**config.mk**
```make
export PLATFORM = ihp-sg13g2
export DESIGN_NAME = nn_stream_seq
export DESIGN_NICKNAME = d
export VERILOG_FILES = /design/src/rtl/nn_pkg.sv /design/src/rtl/nn_piso.sv /design/src/rtl/nn_stream_seq.sv
export SDC_FILE = /design/constraint.sdc
export NUM_CORES = 1
export LEC_CHECK = 0
export ABC_AREA = 0
export BUFFER_PORTS_ARGS = -buffer_cell sg13g2_buf_2
export CORE_MARGIN = 30
export CORE_UTILIZATION = 53
export DETAILED_ROUTE_END_ITERATION = 8
export PLACE_DENSITY = 0.85
export SKIP_LAST_GASP = 1
export SLEW_MARGIN = 20
export SYNTH_ARGS = -nofsm -noshare
export SYNTH_HDL_FRONTEND = slang
export SYNTH_SLANG_ARGS = --single-unit
```
**constraint.sdc**
```tcl
create_clock -name clk -period 1.25 [get_ports clk]
set_clock_uncertainty 0.05 [all_clocks]
set_input_delay 0.375 -clock clk [delete_from_list [all_inputs] [get_ports clk]]
set_output_delay 0.375 -clock clk [all_outputs]
set_load 0.01 [all_outputs]
```
**src/rtl/nn_pkg.sv**
```systemverilog
// Shared definitions for the nn stimulus sequencer slice.
//   NN_N_IN   default neuron fan-in (bits per vector)
//   NN_ACC_W  aggregator/result width of the nn datapath
//   nn_state_e sequencer FSM state encoding
package nn_pkg;

    localparam int NN_N_IN  = 16;
    localparam int NN_ACC_W = 12;

    typedef enum logic [1:0] {
        ST_IDLE   = 2'd0,
        ST_STREAM = 2'd1,
        ST_SETTLE = 2'd2,
        ST_HOLD   = 2'd3
    } nn_state_e;

endpackage

```
**src/rtl/nn_piso.sv**
```systemverilog
// Dual parallel-in/serial-out register pair with a bit-index counter.
// Ports:
//   clk, rst      clock, asynchronous active-low reset
//   load          capture w_in/x_in and clear the bit counter
//   shift         shift both registers right by one, advance the counter
//   w_in, x_in    parallel weight / activation vectors
//   w_lsb, x_lsb  current bit 0 of each register
//   cnt           index of the bit currently on w_lsb/x_lsb
//   last          cnt points at the final bit (N_IN-1)
module nn_piso
    import nn_pkg::*;
#(
    parameter int N_IN  = NN_N_IN,
    parameter int CNT_W = $clog2(N_IN)
) (
    input  logic             clk,
    input  logic             rst,
    input  logic             load,
    input  logic             shift,
    input  logic [N_IN-1:0]  w_in,
    input  logic [N_IN-1:0]  x_in,
    output logic             w_lsb,
    output logic             x_lsb,
    output logic [CNT_W-1:0] cnt,
    output logic             last
);

    logic [N_IN-1:0]  w_sh;
    logic [N_IN-1:0]  x_sh;
    logic [CNT_W-1:0] cnt_q;

    always_ff @(posedge clk or negedge rst) begin
        if (!rst) begin
            w_sh  <= '0;
            x_sh  <= '0;
            cnt_q <= '0;
        end else if (load) begin
            w_sh  <= w_in;
            x_sh  <= x_in;
            cnt_q <= '0;
        end else if (shift) begin
            w_sh  <= {1'b0, w_sh[N_IN-1:1]};
            x_sh  <= {1'b0, x_sh[N_IN-1:1]};
            cnt_q <= cnt_q + CNT_W'(1);
        end
    end

    assign w_lsb = w_sh[0];
    assign x_lsb = x_sh[0];
    assign cnt   = cnt_q;
    assign last  = (cnt_q == CNT_W'(N_IN - 1));

endmodule

```
**src/rtl/nn_stream_seq.sv**
```systemverilog
// Bit-serial stimulus sequencer for the nn ALU/aggregator datapath.
// Accepts a weight/activation vector pair, streams it LSB-first onto the
// ALU operand pins, then captures the aggregator output as a result.
// Ports:
//   clk, rst             clock, asynchronous active-low reset
//   vec_valid/vec_ready  vector-pair handshake
//   vec_w, vec_x         weight and activation vectors (bit 0 streamed first)
//   dp_a_lsb, dp_op      serial operand bits to the ALU
//   dp_en                operand bits are valid and must be accumulated
//   acc_clr              clears the aggregator; coincides with bit 0
//   dp_acc               aggregator output (signed)
//   res_valid/res_ready  result handshake
//   res_data             bit-exact copy of dp_acc captured after the stream
module nn_stream_seq
    import nn_pkg::*;
#(
    parameter int N_IN  = NN_N_IN,
    parameter int ACC_W = NN_ACC_W,
    parameter int CNT_W = $clog2(N_IN)
) (
    input  logic             clk,
    input  logic             rst,
    input  logic             vec_valid,
    output logic             vec_ready,
    input  logic [N_IN-1:0]  vec_w,
    input  logic [N_IN-1:0]  vec_x,
    output logic             dp_a_lsb,
    output logic             dp_op,
    output logic             dp_en,
    output logic             acc_clr,
    input  logic [ACC_W-1:0] dp_acc,
    output logic             res_valid,
    input  logic             res_ready,
    output logic [ACC_W-1:0] res_data
);

    nn_state_e        state, state_nxt;
    logic             rdy_q;
    logic [ACC_W-1:0] res_q;
    logic             load, shift;
    logic             w_lsb, x_lsb, last;
    logic [CNT_W-1:0] cnt;

    nn_piso #(
        .N_IN  (N_IN),
        .CNT_W (CNT_W)
    ) u_piso (
        .clk   (clk),
        .rst   (rst),
        .load  (load),
        .shift (shift),
        .w_in  (vec_w),
        .x_in  (vec_x),
        .w_lsb (w_lsb),
        .x_lsb (x_lsb),
        .cnt   (cnt),
        .last  (last)
    );

    always_comb begin
        state_nxt = state;
        load      = 1'b0;
        shift     = 1'b0;
        case (state)
            ST_IDLE: begin
                if (vec_valid && rdy_q) begin
                    load      = 1'b1;
                    state_nxt = ST_STREAM;
                end
            end
            ST_STREAM: begin
                shift = 1'b1;
                if (last) state_nxt = ST_SETTLE;
            end
            ST_SETTLE: state_nxt = ST_HOLD;
            ST_HOLD: begin
                if (res_ready) state_nxt = ST_IDLE;
            end
            default: state_nxt = ST_IDLE;
        endcase
    end

    // Ready is a flop tracking "next state is IDLE" so that it stays low
    // through reset and rises only on the first edge after release.
    always_ff @(posedge clk or negedge rst) begin
        if (!rst) begin
            state <= ST_IDLE;
            rdy_q <= 1'b0;
            res_q <= '0;
        end else begin
            state <= state_nxt;
            rdy_q <= (state_nxt == ST_IDLE);
            // SETTLE covers the aggregator's register latency, so dp_acc
            // already includes the final bit here.
            if (state == ST_SETTLE) res_q <= dp_acc;
        end
    end

    // Outputs decode directly from flops; the shift registers are zero
    // outside a stream, but the bits are gated anyway for clarity.
    assign vec_ready = rdy_q;
    assign dp_en     = (state == ST_STREAM);
    assign dp_a_lsb  = dp_en & w_lsb;
    assign dp_op     = dp_en & x_lsb;
    assign acc_clr   = dp_en && (cnt == '0);
    assign res_valid = (state == ST_HOLD);
    assign res_data  = res_q;

endmodule

```
==> metrics.txt, run 1 <==
Placeable Area 8230 sq um; root cell of the clock tree buf_4; Clock Latency Late Sink 0.23 ns; final hold violations 0; TAP cells 0; Metal4 GRT Util 0%; WL Metal2 5030 um; CP max stage cell dfrbpq_2; synth top area cells dfrbpq_1 56%, mux2_1 7.4%, o21ai_1 5.9%; fin crit period 1.21 ns; GRT Metal2 Usage 13.6%; crit path kind register to output pin; Yosys warnings 1; drt drc 0; total number of vias 1863; Total Wirelength 8650 um; Peak VDD IR 9970 uV; Syn Nets 275; R2R depth 7; Placer Congestion 0.518; Syn Inst Count 227; Die H 151 um; die area 22900 sq um; status completed; # Max-Cap Violations 0; initial drt markers 85; Port Buffers 65; Netlist cell types 23; busiest grt layer Metal2; row count 24; endpoints failing setup 0; Antenna Nets Post-Route 0; die width 151 um; WP data required 0.83 ns; vias in the first global route 1949; Hold WC Path Type primary input to register; CP Cell Sequence nand2b_2 -> inv_8 -> and2_1 -> buf_2; top_reg_cell synth dfrbpq_1; area delta synth->final 19.2%; RSZ-0062 raised after global routing true; Metal3 usage 7.71%; WL/cell 25.7 um; first-pass GRT wire length 13100 um; largest area contributor in the netlist dfrbpq_1; Post-synth top cells 51 x dfrbpq_1, 31 x nand2_1, 29 x o21ai_1, 28 x and2_1, 25 x a21oi_1; TritonCTS clock tree built; Clock transition at path regs 0.05 ns; GRT overflow 0; diodes inserted 0; mapped cell area 4430 sq um; Slew Viols, Final 0; final-layout fill cell count 416; Hold Path Depth 3; Fmax 826 MHz; share of the synthesized area in the top cell type 56.5%; Critical Path AT 0.79 ns; period utilization 96.9%; I/O pin cnt 66; clock buffer count from CTS 9; final instance area 5280 sq um; crit-path max cell delay 0.18 ns; Max Root-Sink Buffers 2; Static Leak 218 nW; max-fanout violation count 0; Post-DP HPWL 7020 um; Worst slew margin 90.9%; share of cells above drive strength 1 27.9%; gr usage total 5.16%; DP Area 5050 sq um; Nets 382; post-synthesis sequential area ratio 56.5%; via density per instance 5.53; #FFs+latches synth 51; H-tree levels 3; worst slew pin tran 0.228 ns; most frequent cell after synthesis dfrbpq_1; Metal3 wire len 3550 um; Worst Setup End Kind output pin; Startpoint Class register; initial antenna violation count 0; Cell Pwr Density 1100 nW/um^2; CTS Sinks 51; largest net degree at the start of global routing 9; Starting Density 53.8%; syn_area_per_cell 19.5 sq um; Pwr Total 5.78 mW; worst-path fanout max 7; Pre-antenna DRT Iters 4; routed wire length on Metal4 70 um
where the power goes:
| group | switching, mW | total [mW] | internal, mW |
|---|---|---|---|
| Combinational | 0.872 | 1.76 | 0.885 |
| Sequential | 0.242 | 3.41 | 3.17 |
| Clock | 0.340 | 0.617 | 0.277 |
| Total | 1.45 | 5.78 | 4.33 |
metal layers:
| metal | vias up | share of wire, % |
|---|---|---|
| Metal1 | 1028 | - |
| Metal5 | - | 0 |
| Metal3 | 15 | 41 |
| Metal4 | 0 | 0.81 |
| Metal2 | 820 | 58 |
layout by cell type, fill, tap and decap left out, drive strengths merged, types with 2 or more instances in the layout:
master	count
a22oi	3
mux2	18
nand2	31
dfrbpq	51
nand3	10
inv	8
a21oi	25
buf	122
o21ai	29
xor2	2
and2	28
nor2	3
nand4	2
sequential cells by signal (all words and copies together) (netlist names):
name,cells
res_data,12
u_piso.w_sh,16
vec_ready,1
u_piso.x_sh,16
state,2
u_piso.cnt,4
cell type report:
cell class	instances	area, sq um	share of cell area [%]
clock buffer	9	131	2.48
sequential	51	2510	47.5
clock inverter	5	27.2	0.516
timing repair buffer	113	1030	19.4
multi-input combinational	156	1560	29.5
inverter	3	29.0	0.550
logic make-up after synthesis:
logic type | Yosys count | share of synthesized area, %
compound gates | 57 | 11.8
xor+xnor | 2 | 0.656
buf+inv | 20 | 8.57
flops | 51 | 56.5
mux | 18 | 7.38
simple gates | 79 | 15.1
worst paths after layout:
kind | start | endpoint | slack [ns]
worst min-delay path | vec_w[4] | u_piso.w_sh[4] | 0.24
worst max-delay path | state[1] | dp_op | 0.04
worst max register to register | state[1] | u_piso.x_sh[14] | 0.07
min in group asynchronous | rst | u_piso.w_sh[3] | 0.33
max in group asynchronous | rst | res_data[8] | 0.54
worst min register to register | u_piso.w_sh[15] | u_piso.w_sh[15] | 0.25
timing repair:
item | in CTS | in global routing
hold buffers | 0 | 0
resized for setup | 3 | 2
pin swaps | 0 | 1
endpoints found under the setup margin | 4 | 4
setup buffers | 2 | 5
worst max-delay path, delay by kind of cell, from the launching register on:
family | cells | cell delay (ns)
buffers and inverters | 2 | 0.14
flip-flops | 1 | 0.18
AND/OR/NAND/NOR | 2 | 0.24
metrics by stage:
step                setup TNS, ns  instances  utilization (%)  setup WS, ns  hold WS [ns]
floorplan                       0        227                -         0.225         0.216
CTS                             0        332             63.5       0.00499         0.233
finish                          0        337             64.1        0.0392         0.245
global placement                0        316             61.4         0.115         0.227
detailed placement              0        316             61.4        0.0817         0.231
global route               -0.102        337             64.1       -0.0230         0.228
Power figures use the tool's default switching activity.
==> run 2: changes to the inputs <==
--- a/config.mk
+++ b/config.mk
@@ -8,9 +8,10 @@
 export ABC_AREA = 0
 export BUFFER_PORTS_ARGS = -buffer_cell sg13g2_buf_2
 export CORE_MARGIN = 30
-export CORE_UTILIZATION = 53
+export CORE_UTILIZATION = 55
+export CTS_BUF_LIST = sg13g2_buf_8
 export DETAILED_ROUTE_END_ITERATION = 8
-export PLACE_DENSITY = 0.85
+export PLACE_DENSITY = 0.87
 export SKIP_LAST_GASP = 1
 export SLEW_MARGIN = 20
 export SYNTH_ARGS = -nofsm -noshare
==> metrics.txt, run 2 (synthesized netlist as in run 1, its figures left out) <==
crit-path max cell delay 0.20 ns (+0.02 ns); worst-path fanout max 8 (+1); WP data required 0.83 ns (about the same); initial antenna violation count 0 (unchanged); Resized cells post-CTS 0 (-3); share of cells above drive strength 1 27.4% (-0.51 points); area delta synth->final 18.8%; Max Root-Sink Buffers 2 (unchanged); row count 23 (-4.2%); TAP cells 0 (unchanged); Pre-antenna DRT Iters 4 (unchanged); Worst Setup End Kind output pin; Metal3 wire len 3190 um (-10%); crit path kind register to output pin; Pwr Total 6.00 mW (+3.8%); Peak VDD IR 14700 uV (+48%); Antenna Nets Post-Route 0 (unchanged); most frequent cells in the layout 69 x buf_2, 49 x dfrbpq_1, 31 x nand2_1; Critical Path AT 0.77 ns (-0.02 ns); Clock transition at path regs 0.03 ns (-0.02 ns); max-fanout violation count 0 (unchanged); cell family with most CP delay simple AND/OR/NAND/NOR gates; RSZ-0062 raised after global routing false; WL Metal2 5370 um (+6.7%); TritonCTS clock tree built; CP Cell Sequence nand2b_2 -> inv_8 -> and2_1 -> buf_2; endpoints failing setup 0 (unchanged); clock buffer count from CTS 9 (unchanged); fin crit period 1.19 ns (-0.0205 ns); drt drc 0 (unchanged); multi-input logic area 1560 sq um (unchanged); DP Area 5000 sq um (-0.90%); first-pass GRT wire length 12900 um (-1.7%); Die H 150 um (-1.1%); final-layout fill cell count 372 (-11%); # Max-Cap Violations 0 (unchanged); final hold violations 0 (unchanged); final instance area 5260 sq um (-0.34%); status completed; via density per instance 5.64 (+2.0%); Hold WC Path Type register to register; Final TNS setup 0 ns (unchanged); largest net degree at the start of global routing 9 (unchanged); Cell Pwr Density 1140 nW/um^2 (+4.2%); CTS Sinks 51 (unchanged); worst slew pin tran 0.268 ns (+0.0394 ns); Startpoint Class register; initial drt markers 99 (+16%); WL/cell 26.8 um (+4.4%); register area 2500 sq um (-0.14%); H-tree levels 3 (unchanged); die area 22400 sq um (-2.2%); root cell of the clock tree buf_8; GRT overflow 0 (unchanged); Total Wirelength 8700 um (+0.67%); CP max stage cell dfrbpq_2; routed wire length on Metal4 152 um (+120%); Static Leak 194 nW (-11%); Clock Latency Late Sink 0.17 ns (-0.06 ns); die width 150 um (-1.1%); Placer Congestion 0.490 (-5.4%); Starting Density 57.0% (+3.2 points); vias in the first global route 1894 (-2.8%); diodes inserted 0 (unchanged); I/O pin cnt 66 (unchanged); period utilization 95.2% (-1.6 points); Port Buffers 65 (unchanged); setup bufs post-CTS 0 (-2); Fmax 840 MHz (+1.7%); Post-DP HPWL 7170 um (+2.1%); Slew Viols, Final 0 (unchanged); most common cell after layout, fill and taps aside buf_2; Worst slew margin 89.3% (-1.6 points); gr usage total 5.38% (+0.22 points); total number of vias 1832 (-1.7%); Nets 370 (-3.1%); CP bufs+invs 2 (unchanged); final core utilization 67.7% (+3.6 points); WHS 0.240 ns (-0.00528 ns); Placeable Area 7760 sq um (-5.7%); Hold Buf Count CTS 0 (unchanged)
==> run 2: stage by stage <==
stage          std cells  worst slack (ns)
2_1_floorplan        227             0.225
5_1_grt              325           0.00240
6_report             325            0.0597
4_1_cts              325            0.0264
3_3_place_gp         311             0.113
3_5_place_dp         311            0.0898
==> run 2: final timing paths <==
| kind | startpoint | to | slack [ns] | cells after the start |
|---|---|---|---|---|
| worst max-delay path | state[1] | dp_a_lsb | 0.06 | 4 |
| worst min-delay path | u_piso.x_sh[3] | u_piso.x_sh[3] | 0.24 | 2 |
| worst max register to register | state[1] | u_piso.w_sh[13] | 0.15 | 6 |
| worst min register to register | u_piso.x_sh[3] | u_piso.x_sh[3] | 0.24 | 2 |
| max in group asynchronous | rst | u_piso.cnt[3] | 0.44 | 3 |
| min in group asynchronous | rst | u_piso.x_sh[3] | 0.43 | 1 |
==> run 2: layout make-up <==
class	instances	share of cell area [%]
Clock buffer	9	4.04
Timing Repair Buffer	101	17.7
Clock inverter	5	0.518
Inverter	3	0.552
Multi-Input combinational cell	156	29.6
Sequential cell	51	47.6
==> run 2: tightest hold or removal path, cell delays in order (launching register included) <==
cell,delay (ns)
dfrbpq_1,0.18
nand3_1,0.04
nand2_1,0.04
==> run 2: per-layer routing <==
metal / GRT usage (%) / up-vias / part of all wire (%)
Metal1: - / 1012 / -
Metal2: 15.5 / 804 / 62
Metal3: 7.01 / 16 / 37
Metal4: 0 / 0 / 1.7
Metal5: 0 / - / 0
==> run 2: power breakdown <==
part           internal, mW  switching [mW]
registers              3.17           0.250
clock network         0.542           0.391
logic                 0.815           0.835
total                  4.53            1.48
